$ cat src/rtl/axi_wb_pkg.sv
// Shared types and constants for the Wishbone-to-AXI-Lite bridge.
// Latency: none (declarations only).
// Backpressure: not applicable.
package axi_wb_pkg;

    // Bridge FSM states: request phase, response phase, one-cycle completion.
    typedef enum logic [2:0] {
        IDLE,
        WR_REQ,
        WR_RESP,
        RD_REQ,
        RD_RESP,
        DONE
    } bridge_state_t;

    localparam logic [1:0] RESP_OKAY   = 2'b00;
    localparam logic [1:0] RESP_EXOKAY = 2'b01;
    localparam logic [1:0] RESP_SLVERR = 2'b10;
    localparam logic [1:0] RESP_DECERR = 2'b11;

    // OKAY and EXOKAY both complete as a Wishbone ack; the rest become err.
    function automatic logic resp_is_ok(input logic [1:0] resp);
        logic ok;
        case (resp)
            RESP_OKAY, RESP_EXOKAY:   ok = 1'b1;
            RESP_SLVERR, RESP_DECERR: ok = 1'b0;
            default:                  ok = 1'b0;
        endcase
        return ok;
    endfunction

endpackage

$ cat src/rtl/wishbone_to_axi_lite_if.sv
// Bundles the Wishbone slave port and the AXI-Lite master port of the bridge.
// Latency: none (wires only).
// Backpressure: AXI ready/valid pairs; Wishbone classic stb held until ack/err.
interface wishbone_to_axi_lite_if #(
    parameter int AW = 32,
    parameter int DW = 32
);
    // Wishbone side
    logic          s_cyc;
    logic          s_stb;
    logic          s_we;
    logic [AW-1:0] s_adr;
    logic [DW-1:0] s_wdata;
    logic [DW/8-1:0] s_sel;
    logic [DW-1:0] s_rdata;
    logic          s_ack;
    logic          s_err;

    // AXI-Lite side
    logic          m_awvalid;
    logic [AW-1:0] m_awaddr;
    logic          m_awready;
    logic          m_wvalid;
    logic [DW-1:0] m_wdata;
    logic [DW/8-1:0] m_wstrb;
    logic          m_wready;
    logic          m_bvalid;
    logic [1:0]    m_bresp;
    logic          m_bready;
    logic          m_arvalid;
    logic [AW-1:0] m_araddr;
    logic          m_arready;
    logic          m_rvalid;
    logic [DW-1:0] m_rdata;
    logic [1:0]    m_rresp;
    logic          m_rready;

    // Bridge view: Wishbone slave toward the CPU bus, AXI master toward peripherals.
    modport slave (
        input  s_cyc, s_stb, s_we, s_adr, s_wdata, s_sel,
        output s_rdata, s_ack, s_err,
        output m_awvalid, m_awaddr, input m_awready,
        output m_wvalid, m_wdata, m_wstrb, input m_wready,
        input  m_bvalid, m_bresp, output m_bready,
        output m_arvalid, m_araddr, input m_arready,
        input  m_rvalid, m_rdata, m_rresp, output m_rready
    );

    // Environment view: Wishbone master plus AXI-Lite peripheral.
    modport master (
        output s_cyc, s_stb, s_we, s_adr, s_wdata, s_sel,
        input  s_rdata, s_ack, s_err,
        input  m_awvalid, m_awaddr, output m_awready,
        input  m_wvalid, m_wdata, m_wstrb, output m_wready,
        output m_bvalid, m_bresp, input m_bready,
        input  m_arvalid, m_araddr, output m_arready,
        output m_rvalid, m_rdata, m_rresp, input m_rready
    );

endinterface

$ cat src/rtl/wishbone_to_axi_lite.sv
// Wishbone B4 classic slave to AXI4-Lite master bridge, one transaction in flight.
// Latency: 3 cycles stb-sampled to ack with a zero-wait AXI slave; 4-cycle minimum issue interval.
// Backpressure: holds each AXI valid until its ready; Wishbone is stalled by withholding ack/err.
module wishbone_to_axi_lite
    import axi_wb_pkg::*;
#(
    parameter int AW = 32,
    parameter int DW = 32
) (
    input  logic clk,
    input  logic rst,
    wishbone_to_axi_lite_if.slave bus
);

    bridge_state_t   state, state_n;

    // Request register: one copy serves both AW and AR address outputs.
    logic [AW-1:0]   adr_q,   adr_n;
    logic [DW-1:0]   wdata_q, wdata_n;
    logic [DW/8-1:0] sel_q,   sel_n;

    logic awvalid_q, awvalid_n;
    logic wvalid_q,  wvalid_n;
    logic arvalid_q, arvalid_n;
    logic bready_q,  bready_n;
    logic rready_q,  rready_n;
    logic aw_done_q, aw_done_n;
    logic w_done_q,  w_done_n;

    // Set once the master drops s_cyc mid-transaction; silences the completion.
    logic aborted_q, aborted_n;

    logic [DW-1:0] rdata_q, rdata_n;
    logic          ack_q,   ack_n;
    logic          err_q,   err_n;

    // Next-state and next-register values for the bridge FSM.
    always_comb begin
        state_n   = state;
        adr_n     = adr_q;
        wdata_n   = wdata_q;
        sel_n     = sel_q;
        awvalid_n = awvalid_q;
        wvalid_n  = wvalid_q;
        arvalid_n = arvalid_q;
        bready_n  = bready_q;
        rready_n  = rready_q;
        aw_done_n = aw_done_q;
        w_done_n  = w_done_q;
        aborted_n = aborted_q;
        rdata_n   = rdata_q;
        ack_n     = 1'b0;
        err_n     = 1'b0;

        // Any cycle outside IDLE/DONE with s_cyc low marks the transaction abandoned.
        if (state != IDLE && state != DONE && !bus.s_cyc) begin
            aborted_n = 1'b1;
        end

        case (state)
            IDLE: begin
                aborted_n = 1'b0;
                if (bus.s_cyc && bus.s_stb) begin
                    adr_n     = bus.s_adr;
                    wdata_n   = bus.s_wdata;
                    sel_n     = bus.s_sel;
                    aw_done_n = 1'b0;
                    w_done_n  = 1'b0;
                    if (bus.s_we) begin
                        state_n   = WR_REQ;
                        awvalid_n = 1'b1;
                        wvalid_n  = 1'b1;
                    end else begin
                        state_n   = RD_REQ;
                        arvalid_n = 1'b1;
                    end
                end
            end

            WR_REQ: begin
                // AW and W retire independently; B is only opened after both.
                if (awvalid_q && bus.m_awready) begin
                    awvalid_n = 1'b0;
                    aw_done_n = 1'b1;
                end
                if (wvalid_q && bus.m_wready) begin
                    wvalid_n = 1'b0;
                    w_done_n = 1'b1;
                end
                if (aw_done_n && w_done_n) begin
                    state_n  = WR_RESP;
                    bready_n = 1'b1;
                end
            end

            WR_RESP: begin
                if (bus.m_bvalid) begin
                    bready_n = 1'b0;
                    state_n  = DONE;
                    ack_n    = !aborted_n &&  resp_is_ok(bus.m_bresp);
                    err_n    = !aborted_n && !resp_is_ok(bus.m_bresp);
                end
            end

            RD_REQ: begin
                if (bus.m_arready) begin
                    arvalid_n = 1'b0;
                    rready_n  = 1'b1;
                    state_n   = RD_RESP;
                end
            end

            RD_RESP: begin
                if (bus.m_rvalid) begin
                    rdata_n  = bus.m_rdata;
                    rready_n = 1'b0;
                    state_n  = DONE;
                    ack_n    = !aborted_n &&  resp_is_ok(bus.m_rresp);
                    err_n    = !aborted_n && !resp_is_ok(bus.m_rresp);
                end
            end

            DONE: begin
                // ack/err were raised on entry; s_stb is ignored here.
                state_n = IDLE;
            end

            default: state_n = IDLE;
        endcase
    end

    // FSM state register.
    always_ff @(posedge clk or posedge rst) begin
        if (rst) begin
            state <= IDLE;
        end else begin
            state <= state_n;
        end
    end

    // Request, handshake and response registers; every output comes from here.
    always_ff @(posedge clk or posedge rst) begin
        if (rst) begin
            adr_q     <= '0;
            wdata_q   <= '0;
            sel_q     <= '0;
            awvalid_q <= 1'b0;
            wvalid_q  <= 1'b0;
            arvalid_q <= 1'b0;
            bready_q  <= 1'b0;
            rready_q  <= 1'b0;
            aw_done_q <= 1'b0;
            w_done_q  <= 1'b0;
            aborted_q <= 1'b0;
            rdata_q   <= '0;
            ack_q     <= 1'b0;
            err_q     <= 1'b0;
        end else begin
            adr_q     <= adr_n;
            wdata_q   <= wdata_n;
            sel_q     <= sel_n;
            awvalid_q <= awvalid_n;
            wvalid_q  <= wvalid_n;
            arvalid_q <= arvalid_n;
            bready_q  <= bready_n;
            rready_q  <= rready_n;
            aw_done_q <= aw_done_n;
            w_done_q  <= w_done_n;
            aborted_q <= aborted_n;
            rdata_q   <= rdata_n;
            ack_q     <= ack_n;
            err_q     <= err_n;
        end
    end

    assign bus.m_awvalid = awvalid_q;
    assign bus.m_awaddr  = adr_q;
    assign bus.m_wvalid  = wvalid_q;
    assign bus.m_wdata   = wdata_q;
    assign bus.m_wstrb   = sel_q;
    assign bus.m_bready  = bready_q;
    assign bus.m_arvalid = arvalid_q;
    assign bus.m_araddr  = adr_q;
    assign bus.m_rready  = rready_q;
    assign bus.s_rdata   = rdata_q;
    assign bus.s_ack     = ack_q;
    assign bus.s_err     = err_q;

endmodule
$ cat src/flat_wrapper.sv
// flat-port wrapper written by rule: the top's interface ports become plain ports
module wishbone_to_axi_lite_flat import axi_wb_pkg::*;
#(
    parameter int AW = 32,
    parameter int DW = 32
)
  (clk, rst, bus_s_cyc, bus_s_stb, bus_s_we, bus_s_adr, bus_s_wdata, bus_s_sel, bus_s_rdata, bus_s_ack, bus_s_err, bus_m_awvalid, bus_m_awaddr, bus_m_awready, bus_m_wvalid, bus_m_wdata, bus_m_wstrb, bus_m_wready, bus_m_bvalid, bus_m_bresp, bus_m_bready, bus_m_arvalid, bus_m_araddr, bus_m_arready, bus_m_rvalid, bus_m_rdata, bus_m_rresp, bus_m_rready);
  wishbone_to_axi_lite_if #(.AW(AW), .DW(DW)) bus_i ();
  input  logic clk;
  input  logic rst;
  input wire logic [$bits(bus_i.s_cyc)-1:0] bus_s_cyc;
  input wire logic [$bits(bus_i.s_stb)-1:0] bus_s_stb;
  input wire logic [$bits(bus_i.s_we)-1:0] bus_s_we;
  input wire logic [$bits(bus_i.s_adr)-1:0] bus_s_adr;
  input wire logic [$bits(bus_i.s_wdata)-1:0] bus_s_wdata;
  input wire logic [$bits(bus_i.s_sel)-1:0] bus_s_sel;
  output wire logic [$bits(bus_i.s_rdata)-1:0] bus_s_rdata;
  output wire logic [$bits(bus_i.s_ack)-1:0] bus_s_ack;
  output wire logic [$bits(bus_i.s_err)-1:0] bus_s_err;
  output wire logic [$bits(bus_i.m_awvalid)-1:0] bus_m_awvalid;
  output wire logic [$bits(bus_i.m_awaddr)-1:0] bus_m_awaddr;
  input wire logic [$bits(bus_i.m_awready)-1:0] bus_m_awready;
  output wire logic [$bits(bus_i.m_wvalid)-1:0] bus_m_wvalid;
  output wire logic [$bits(bus_i.m_wdata)-1:0] bus_m_wdata;
  output wire logic [$bits(bus_i.m_wstrb)-1:0] bus_m_wstrb;
  input wire logic [$bits(bus_i.m_wready)-1:0] bus_m_wready;
  input wire logic [$bits(bus_i.m_bvalid)-1:0] bus_m_bvalid;
  input wire logic [$bits(bus_i.m_bresp)-1:0] bus_m_bresp;
  output wire logic [$bits(bus_i.m_bready)-1:0] bus_m_bready;
  output wire logic [$bits(bus_i.m_arvalid)-1:0] bus_m_arvalid;
  output wire logic [$bits(bus_i.m_araddr)-1:0] bus_m_araddr;
  input wire logic [$bits(bus_i.m_arready)-1:0] bus_m_arready;
  input wire logic [$bits(bus_i.m_rvalid)-1:0] bus_m_rvalid;
  input wire logic [$bits(bus_i.m_rdata)-1:0] bus_m_rdata;
  input wire logic [$bits(bus_i.m_rresp)-1:0] bus_m_rresp;
  output wire logic [$bits(bus_i.m_rready)-1:0] bus_m_rready;
  assign bus_i.s_cyc = bus_s_cyc;
  assign bus_i.s_stb = bus_s_stb;
  assign bus_i.s_we = bus_s_we;
  assign bus_i.s_adr = bus_s_adr;
  assign bus_i.s_wdata = bus_s_wdata;
  assign bus_i.s_sel = bus_s_sel;
  assign bus_s_rdata = bus_i.s_rdata;
  assign bus_s_ack = bus_i.s_ack;
  assign bus_s_err = bus_i.s_err;
  assign bus_m_awvalid = bus_i.m_awvalid;
  assign bus_m_awaddr = bus_i.m_awaddr;
  assign bus_i.m_awready = bus_m_awready;
  assign bus_m_wvalid = bus_i.m_wvalid;
  assign bus_m_wdata = bus_i.m_wdata;
  assign bus_m_wstrb = bus_i.m_wstrb;
  assign bus_i.m_wready = bus_m_wready;
  assign bus_i.m_bvalid = bus_m_bvalid;
  assign bus_i.m_bresp = bus_m_bresp;
  assign bus_m_bready = bus_i.m_bready;
  assign bus_m_arvalid = bus_i.m_arvalid;
  assign bus_m_araddr = bus_i.m_araddr;
  assign bus_i.m_arready = bus_m_arready;
  assign bus_i.m_rvalid = bus_m_rvalid;
  assign bus_i.m_rdata = bus_m_rdata;
  assign bus_i.m_rresp = bus_m_rresp;
  assign bus_m_rready = bus_i.m_rready;
  wishbone_to_axi_lite #(.AW(AW), .DW(DW)) u_core (.clk(clk), .rst(rst), .bus(bus_i));
endmodule
$ cat config.mk
export PLATFORM = ihp-sg13g2
export DESIGN_NAME = wishbone_to_axi_lite_flat
export DESIGN_NICKNAME = d
export VERILOG_FILES = /design/src/rtl/axi_wb_pkg.sv /design/src/rtl/wishbone_to_axi_lite_if.sv /design/src/rtl/wishbone_to_axi_lite.sv /design/src/flat_wrapper.sv
export SDC_FILE = /design/constraint.sdc
export NUM_CORES = 1
export LEC_CHECK = 0
export ABC_AREA = 1
export ABC_CLOCK_PERIOD_IN_PS = 3300
export BUFFER_PORTS_ARGS = -buffer_cell sg13g2_buf_1
export CORE_MARGIN = 20
export CORE_UTILIZATION = 47
export CTS_CLUSTER_DIAMETER = 80
export DETAILED_ROUTE_END_ITERATION = 7
export GPL_TIMING_DRIVEN = 0
export PLACE_DENSITY_LB_ADDON = 0.25
export SLEW_MARGIN = 5
export SYNTH_ARGS = -nofsm -noshare
export SYNTH_HDL_FRONTEND = slang
export SYNTH_SLANG_ARGS = --single-unit
$ cat constraint.sdc
create_clock -name clk -period 3.3 [get_ports clk]
set_clock_uncertainty 0.15 [all_clocks]
set_input_delay 0 -clock clk [delete_from_list [all_inputs] [get_ports clk]]
set_output_delay 0 -clock clk [all_outputs]
set_load 0.005 [all_outputs]
==> flow_summary.ini, run 1 <==
[floorplanning]
num_rows = 34
die-height_um = 174
start_util_pct = 49.4
core-area_um2 = 17200
tap_cells = 0
die_x_um = 174
io_pins = 253
die-area_um2 = 30400

[power_and_ir_drop]
switchingPower_mw = 1.50
power.total_mw = 6.01
clockPowerShare_pct = 20.1
leakage_nw = 319
power_frac_comb_pct = 28.8
power.share.switching_pct = 25.0
irDropWorstVdd_mv = 4.28
power.share.sequential_pct = 51.1
power_density_nw_per_um2 = 397
power.internal_mw = 4.51

[setup_path]
worst-path-buf-inv = 5
r2r_cells = 8
critPathMaxFanout = 4
path_class = primary input to flip-flop
path_common_cell = dlygate4sd3_1
r2r_slack_ps = 1350
reg2reg_to = u_core.bus.m_wvalid$_DFFE_PP0P_
end_kind = flip-flop
cp_num_cells = 10
crit_family = buffers and inverters
slowest_stage = dlygate4sd3_1
crit_end = u_core.bus.m_wvalid$_DFFE_PP0P_
start_kind = primary input
cp.required_ps = 3450
startpoint = bus_s_cyc
slowest_delay_ps = 400
path_cells = dlygate4sd3_1 -> buf_1 -> nand2_1 -> dlygate4sd3_1 -> a21oi_1 -> nand2_1 -> o21ai_1 -> dlygate4sd3_1 -> nand2_1 -> dlygate4sd3_1
critPathArrivalTime_ps = 2160
r2r_start = u_core.state[2]$_DFFE_PP0P_

[sta]
drv_slew = 0
fin_hold_ws_ps = -5.69
fin_tns_setup_ps = 0
setup_ws_ps = 1290
maxSlewHeadroom_pct = 86.7
fmax_mhz = 498
drv_fanout = 1
tightest_slew_ps = 332
setup_viol = 0
fin_crit_ps = 2010
hold_viol = 1
min_period_over_period_pct = 60.8
rsz0062_at_grt = false

[cells_and_area]
final_cell_mix = buf_1 (312), dlygate4sd3_1 (224), dfrbpq_1 (113)
stdcell_area_um2 = 15100
mostFrequentLayoutCell = buf_1
final-seq-area_um2 = 5540
fillers = 447
fin_nets = 1003
layout-drive-gt1-share_pct = 7.32
antenna_cells = 0
syn_to_final_growth_pct = 78.0
multi_input_area_um2 = 2330

[route]
routed_wl_um = 30300
drc = 0
drt_pass1_iterations = 4
num_vias = 4970
drtIter0Drc = 321
drtAntennaViolNets = 0
wl_per_cell_um = 33.6
viasPerCell = 5.51

[placed_design]
hpwlAfterDp_um = 16500
routabilityCongestion = 0.611
place_area_um2 = 10500
port_buffers = 250
dp_slack_ps = 1520

[status]
outcome = finished with violations
violations = negative hold slack, max-fanout violations

[synthesis]
syn_nets = 448
synth.distinct_cells = 22
netlist.area_leader.share_pct = 65.1
avgSynthCellArea_um2 = 25.4
yosys-top-cells-area = dfrbpq_1 (65%), mux2_1 (21%), buf_1 (2.7%)
netlist.top_cell.by_area = dfrbpq_1
netlist_instances = 334
ys.flop_type = dfrbpq_1
ys_seq_area_share_pct = 65.1
syn-cell-area_um2 = 8500
synth_warnings = 1
yosys_register_bits = 113

[clock_tree]
cts_inserted_buffers = 49
htree_levels = 5
cts_sinks = 113
clock_path_buffers = 3
clk_pin_slew_ps = 40
cts_hold_buf = 137
postCtsSetupRepairBufs = 0
root_buffer = buf_4
insertion_delay_ps = 420
cts_tree = done
cts-resized-gates = 0

[grt]
grt_max_degree = 17
grt_pass1_vias = 4645
track_usage_pct = 11.3
grt_first_pass_wirelength_um = 37800
grt.overflow.total = 0
antenna_found_initial = 0

[worst_hold_path]
hold_path_class = primary input to flip-flop

[job]
cap_violations = 0
==> final cells by class <==
type | count | share of cell area, %
sequential | 113 | 36.6
buffer | 44 | 3.54
timing repair buffer | 504 | 37.6
inverter | 17 | 0.636
clock inverter | 15 | 0.540
multi-input combinational | 160 | 15.4
clock buffer | 49 | 5.66
==> layer usage <==
layer,global-route usage (%),up-vias,wire (um)
Metal3,15.4,211,11200
Metal1,-,2324,-
Metal5,0,-,2
Metal2,31.6,2433,17400
Metal4,0.265,2,1650
==> cells in the mapped netlist (all sizes together), types with 3 or more instances <==
master    n
nand2    19
nor2     10
inv      17
buf      44
nor2b     3
mux2    100
a21oi     5
nand3     8
dfrbpq  113
a22oi     3
o21ai     5
nand2b    3
==> state kept, by name, indices dropped and copies added (netlist names) <==
name and flops:
u_core.bus.m_wdata 32, u_core.state 3, u_core.bus.m_rready 1, u_core.bus.m_arvalid 1
u_core.bus.s_err 1, u_core.w_done_q 1, u_core.bus.s_rdata 32, u_core.bus.m_bready 1
u_core.bus.m_wvalid 1, u_core.aw_done_q 1, u_core.bus.m_wstrb 4, u_core.bus.s_ack 1
u_core.aborted_q 1, u_core.bus.m_awvalid 1, u_core.bus.m_araddr 32
==> power groups by stage <==
stage | clock, mW | sequential (mW) | combinational, mW
global route | 1.28 | 3.11 | 1.88
CTS | 1.16 | 3.02 | 1.52
detailed placement | 0 | 3.03 | 1.35
global placement | 0 | 3.02 | 1.31
finish | 1.21 | 3.07 | 1.73
floorplan | 0 | 3.01 | 0.688
==> cell families (layout without fill, tap and decap cells) <==
kind of cell	after synthesis	in the layout	synth area share (%)
AND/OR/NAND/NOR	46	46	4.48
AO/OA/AOI/OAI	14	14	1.60
buffers and inverters	61	629	7.43
multiplexers	100	100	21.3
flip-flops	113	113	65.1
==> worst register-to-register path, stage by stage (launching register included) <==
cell and delay (ps):
dfrbpq_1 260, nor2_1 110, inv_1 70, a21oi_1 170, nand2_1 120, o21ai_1 110
dlygate4sd3_1 400, nand2_1 50, dlygate4sd3_1 390
==> stage by stage <==
step	utilization (%)	cells
after CTS	79.6	815
after global routing	87.9	902
after detailed placement	61.2	614
after global placement	59.9	584
final	87.9	902
after floorplan	-	334
==> worst min path at each step <==
stage | startpoint | endpoint | slack, ps | cells after the start
global placement | bus_m_arready | u_core.bus.m_arvalid$_DFFE_PP0P_ | 20 | 2
detailed placement | bus_m_arready | u_core.bus.m_arvalid$_DFFE_PP0P_ | 20 | 2
finish | bus_s_adr[6] | u_core.bus.m_araddr[6]$_DFFE_PP0P_ | -6 | 3
CTS | bus_s_adr[12] | u_core.bus.m_araddr[12]$_DFFE_PP0P_ | -380 | 2
floorplan | bus_m_arready | u_core.bus.m_arvalid$_DFFE_PP0P_ | -70 | 1
global route | bus_s_adr[28] | u_core.bus.m_araddr[28]$_DFFE_PP0P_ | -20 | 3
No activity file was read; power rests on OpenSTA's default activity.
==> inputs of run 2 (changes only) <==
--- a/config.mk
+++ b/config.mk
@@ -6,10 +6,10 @@
 export NUM_CORES = 1
 export LEC_CHECK = 0
 export ABC_AREA = 1
-export ABC_CLOCK_PERIOD_IN_PS = 3300
+export ABC_CLOCK_PERIOD_IN_PS = 1700
 export BUFFER_PORTS_ARGS = -buffer_cell sg13g2_buf_1
 export CORE_MARGIN = 20
-export CORE_UTILIZATION = 47
+export CORE_UTILIZATION = 43
 export CTS_CLUSTER_DIAMETER = 80
 export DETAILED_ROUTE_END_ITERATION = 7
 export GPL_TIMING_DRIVEN = 0
==> constraint.sdc (replaced) <==
create_clock -name clk -period 1.7 [get_ports clk]
set_clock_uncertainty 0.15 [all_clocks]
set_input_delay 0 -clock clk [delete_from_list [all_inputs] [get_ports clk]]
set_output_delay 0 -clock clk [all_outputs]
set_load 0.005 [all_outputs]
==> run 2 against run 1 <==
The flow finishes with violations (max-fanout violations). Critical path depth shrank 2. Sequential power grew 92%. Clock power grew to 3.2 times the previous value. Total power grew 110%. Routed wire length shrank 18%. Cell count shrank 11%. First-iteration DRC count shrank 33%.
==> flow_summary.ini, run 2 (synthesis gave the netlist of run 1 again) <==
[status]
outcome = finished with violations
violations = max-fanout violations

[setup_path]
r2r_start = u_core.state[1]$_DFFE_PP0P_
cp.required_ps = 1790
start_kind = flip-flop
critPathMaxFanout = 8
path_class = flip-flop to flip-flop
critPathArrivalTime_ps = 1710
startpoint = u_core.state[1]$_DFFE_PP0P_
end_kind = flip-flop

[power_and_ir_drop]
power_density_nw_per_um2 = 904
switchingPower_mw = 2.85
power.internal_mw = 9.98
leakage_nw = 468
power.share.switching_pct = 22.2
clockPowerShare_pct = 30.4
power_frac_comb_pct = 23.7
power.share.sequential_pct = 45.9
irDropWorstVdd_mv = 6.87

[placed_design]
dp_slack_ps = -38.9
hpwlAfterDp_um = 16000
port_buffers = 250
place_area_um2 = 10500
routabilityCongestion = 0.602
dp_cells = 613

[route]
drtAntennaViolNets = 0
drtIter0Drc = 214
wl_per_cell_um = 30.8
wl_metal4_um = 555
routed_wl_um = 24800
num_vias = 4281
drt-metal2-wl_um = 14500
drt_pass1_iterations = 4
routed.top_layer = Metal4
wl_metal3_um = 9790
viasPerCell = 5.32
drc = 0

[worst_hold_path]
hold_path_class = primary input to flip-flop
hold_path_startpoint = bus_m_rdata[27]

[sta]
hold_viol = 0
fin_crit_ps = 1620
setup_viol = 0
min_period_over_period_pct = 95.3
tightest_slew_ps = 241
setup_ws_ps = 80.1
maxSlewHeadroom_pct = 90.4
fmax_mhz = 617
rsz0062_at_grt = false
fin_tns_setup_ps = 0
drv_slew = 0
drv_fanout = 1

[clock_tree]
cts_tree = done
clk_pin_slew_ps = 20
insertion_delay_ps = 360
postCtsSetupRepairBufs = 0
cts_sinks = 113
htree_levels = 5
root_buffer = buf_8
cts_inserted_buffers = 49
clock_path_buffers = 3

[cells_and_area]
syn_to_final_growth_pct = 67.0
fin_cells = 804
stdcell_area_um2 = 14200
mostFrequentLayoutCell = buf_1
layout-drive-gt1-share_pct = 8.71
fin_nets = 905
final_cell_mix = buf_1 (310), dlygate4sd3_1 (127), dfrbpq_1 (113)
antenna_cells = 0

[floorplanning]
core-area_um2 = 19100
die-height_um = 181
tap_cells = 0
die_x_um = 181
start_util_pct = 44.6
die-area_um2 = 32600
num_rows = 36
io_pins = 253

[grt]
track_usage_pct = 10.2
grt_pass1_vias = 4671
grt.overflow.total = 0
antenna_found_initial = 0
grt_first_pass_wirelength_um = 37000
grt_max_degree = 17

[job]
cap_violations = 0
[run 2: final cells by class]
cell class              count  area [um^2]
multi-input cells         160         2340
flip-flops and latches    113         5540
clock inverters            15         81.6
fillers                   711         4880
inverters                  17         98.0
repair buffers            406         4100
plain buffers              44          535
clock buffers              49         1500
[run 2: metal layers]
layer   track usage (%)  up-vias
Metal3             14.3       86
Metal5                0        -
Metal1                -     2134
Metal2             28.1     2061
Metal4            0.178        0
[run 2: per-stage QoR]
stage	util (%)	power (mW)	hold slack, ps
floorplan	-	7.15	-71.1
global placement	54.1	8.39	27.2
detailed placement	55.2	8.48	40.9
CTS	74.4	12.8	17.6
global route	74.4	13.4	23.7
finish	74.4	12.8	42.2
[run 2: worst paths after layout]
| path | end | slack (ps) | cells after the start |
|---|---|---|---|
| max reg2reg | u_core.bus.m_wdata[29]$_DFFE_PP0P_ | 80 | 8 |
| min reg2reg | u_core.bus.m_rready$_DFFE_PP0P_ | 130 | 2 |
| max in group asynchronous | u_core.bus.m_araddr[31]$_DFFE_PP0P_ | 330 | 8 |
| min | u_core.bus.s_rdata[27]$_DFFE_PP0P_ | 40 | 3 |
| min in group asynchronous | u_core.state[2]$_DFFE_PP0P_ | 340 | 5 |
| max | u_core.bus.m_wdata[29]$_DFFE_PP0P_ | 80 | 8 |
[run 2: power groups by stage]
stage	clock (mW)	combinational (mW)	sequential (mW)
2_1_floorplan	0	1.34	5.82
3_3_place_gp	0	2.55	5.85
3_5_place_dp	0	2.61	5.86
4_1_cts	3.92	2.98	5.86
5_1_grt	4.08	3.33	5.99
6_report	3.90	3.05	5.89
[run 2: repair_timing]
| item | 4_1_cts | 5_1_grt |
|---|---|---|
| hold buffers | 127 | 0 |
| endpoints found under the hold margin | 115 | 0 |
| gates cloned | 0 | 0 |
| setup endpoints to repair | 16 | 2 |
| resized for setup | 1 | 2 |
[run 2: critical path: stages, from the launching register on]
cell and delay, ps:
dfrbpq_1 240, nor3_2 190, nand2b_1 90, buf_4 110, buf_16 80, buf_2 160
buf_16 110, buf_1 180, mux2_1 190
==> inputs of run 3 (changes only) <==
--- a/config.mk
+++ b/config.mk
@@ -8,7 +8,7 @@
 export ABC_AREA = 1
 export ABC_CLOCK_PERIOD_IN_PS = 1700
 export BUFFER_PORTS_ARGS = -buffer_cell sg13g2_buf_1
-export CORE_MARGIN = 20
+export CORE_MARGIN = 35
 export CORE_UTILIZATION = 43
 export CTS_CLUSTER_DIAMETER = 80
 export DETAILED_ROUTE_END_ITERATION = 7
==> run 3 against run 2 <==
The flow still finishes with violations (max-fanout violations). Via count rose by 0.19%. Routed wire length rose by 15%. Setup slack got worse by 19 ps. Die area rose by 36%. Cell count rose by 0.25%. Combinational power rose by 4%. Largest cell class unchanged. Design area rose by 0.11%. Clock-buffer cell count did not move.
==> flow_summary.ini, run 3 (synthesis gave the netlist of run 1 again) <==
[status]
outcome = finished with violations
violations = max-fanout violations

[route]
wl_metal4_um = 760
drt_pass1_iterations = 4
drtIter0Drc = 225
drt-metal2-wl_um = 15900
num_vias = 4289
routed_wl_um = 28600
wl_per_cell_um = 35.5
drc = 0
viasPerCell = 5.32
wl_metal3_um = 11900
drtAntennaViolNets = 0

[clock_tree]
cts_inserted_buffers = 49
root_buffer = buf_8
cts_tree = done
htree_levels = 5
insertion_delay_ps = 360
clock_path_buffers = 3
cts_sinks = 113
clk_pin_slew_ps = 30

[worst_hold_path]
hold_path_class = primary input to flip-flop
hold_path_startpoint = bus_m_rdata[16]

[floorplanning]
tap_cells = 0
start_util_pct = 44.6
die-height_um = 211
die_x_um = 211
io_pins = 253
core-area_um2 = 19100
die-area_um2 = 44300
num_rows = 36

[sta]
fin_crit_ps = 1640
min_period_over_period_pct = 96.4
maxSlewHeadroom_pct = 90.0
drv_slew = 0
drv_fanout = 1
rsz0062_at_grt = false
hold_viol = 0
fin_hold_ws_ps = 44.2
setup_ws_ps = 61.5
fmax_mhz = 610
setup_viol = 0
tightest_slew_ps = 251

[placed_design]
hpwlAfterDp_um = 19900
routabilityCongestion = 0.609
port_buffers = 250
dp_slack_ps = -49.9

[power_and_ir_drop]
power.internal_mw = 9.99
irDropWorstVdd_mv = 7.15
switchingPower_mw = 2.98
power.share.sequential_pct = 45.4
power.share.switching_pct = 22.9
leakage_nw = 470
clockPowerShare_pct = 30.2
power_frac_comb_pct = 24.4
power_density_nw_per_um2 = 912

[setup_path]
critPathMaxFanout = 4
start_kind = primary input
worst-path-buf-inv = 4
crit_end = u_core.state[2]$_DFFE_PP0P_
reg2reg_to = u_core.bus.m_wdata[22]$_DFFE_PP0P_
cp.required_ps = 1780
path_cells = dlygate4sd3_1 -> buf_1 -> nand2_1 -> dlygate4sd3_1 -> nand3_1 -> nand2_1 -> nor2_1 -> nand3_1 -> nand2b_1 -> dlygate4sd3_1
r2r_slack_ps = 80
crit_family = buffers and inverters
critPathArrivalTime_ps = 1720
end_kind = flip-flop
slowest_delay_ps = 420
path_class = primary input to flip-flop
cp_num_cells = 10
r2r_cells = 8
path_common_cell = dlygate4sd3_1
slowest_stage = dlygate4sd3_1
startpoint = bus_s_cyc
r2r_start = u_core.state[1]$_DFFE_PP0P_

[cells_and_area]
layout-drive-gt1-share_pct = 8.81
fin_nets = 907
mostFrequentLayoutCell = buf_1
syn_to_final_growth_pct = 67.2
antenna_cells = 0
fillers = 708
final_cell_mix = buf_1 (311), dlygate4sd3_1 (127), dfrbpq_1 (113)

[grt]
grt.overflow.total = 0
antenna_found_initial = 0
grt_max_degree = 17
grt_first_pass_wirelength_um = 40400
grt_pass1_vias = 4667
track_usage_pct = 8.44

[job]
cap_violations = 0
==> run 3: tightest hold or removal path: stages <==
cell	delay [ps]
dlygate4sd3_1	340
buf_1	70
mux2_1	80
==> run 3: metrics by stage <==
step           setup TNS, ps  std cells  util [%]  power [mW]  cell area (um^2)
2_1_floorplan              0        334         -        7.15              8500
3_3_place_gp           -4130        584      54.1        8.55             10300
3_5_place_dp            -654        613      55.2        8.63             10500
4_1_cts                    0        804      74.4        12.9             14200
5_1_grt                    0        806      74.5        13.6             14200
6_report                   0        806      74.5        13.0             14200
==> run 3: how the worst min path moves through the flow <==
stage	cells after the start	slack [ps]	to
finish	3	40	u_core.bus.s_rdata[16]$_DFFE_PP0P_
floorplan	1	-70	u_core.bus.m_arvalid$_DFFE_PP0P_
CTS	3	20	u_core.bus.s_rdata[16]$_DFFE_PP0P_
detailed placement	2	30	u_core.bus.m_arvalid$_DFFE_PP0P_
global placement	2	30	u_core.bus.m_arvalid$_DFFE_PP0P_
global route	3	30	u_core.bus.s_rdata[16]$_DFFE_PP0P_
==> run 3: metal layers <==
| layer | GRT usage [%] | part of all wire, % | up-vias |
|---|---|---|---|
| Metal4 | 0.493 | 2.7 | 0 |
| Metal2 | 21.5 | 56 | 2049 |
| Metal3 | 12.7 | 42 | 103 |
| Metal5 | 0 | 0 | - |
| Metal1 | - | - | 2137 |
==> run 3: final cells by class <==
type,count,area [um^2],share of cell area [%]
Inverter,17,98.0,0.689
Sequential cell,113,5540,39.0
Buffer,44,535,3.77
Multi-Input combinational cell,160,2340,16.5
Clock inverter,15,81.6,0.574
Clock buffer,49,1500,10.6
Timing Repair Buffer,408,4120,29.0
==> run 3: timing repair <==
| item | in CTS | in global routing |
|---|---|---|
| gates resized for setup | 1 | 3 |
| hold buffers | 127 | 0 |
| gates cloned | 0 | 0 |
| endpoints found under the hold margin | 119 | 0 |
| setup buffers | 0 | 2 |
| setup endpoints to repair | 16 | 11 |
==> run 3: power by group through the flow <==
stage	Combinational, mW	Clock (mW)	Sequential [mW]
floorplan	1.34	0	5.82
global placement	2.70	0	5.85
detailed placement	2.77	0	5.87
CTS	3.12	3.92	5.86
global route	3.49	4.09	6.00
finish	3.16	3.92	5.89
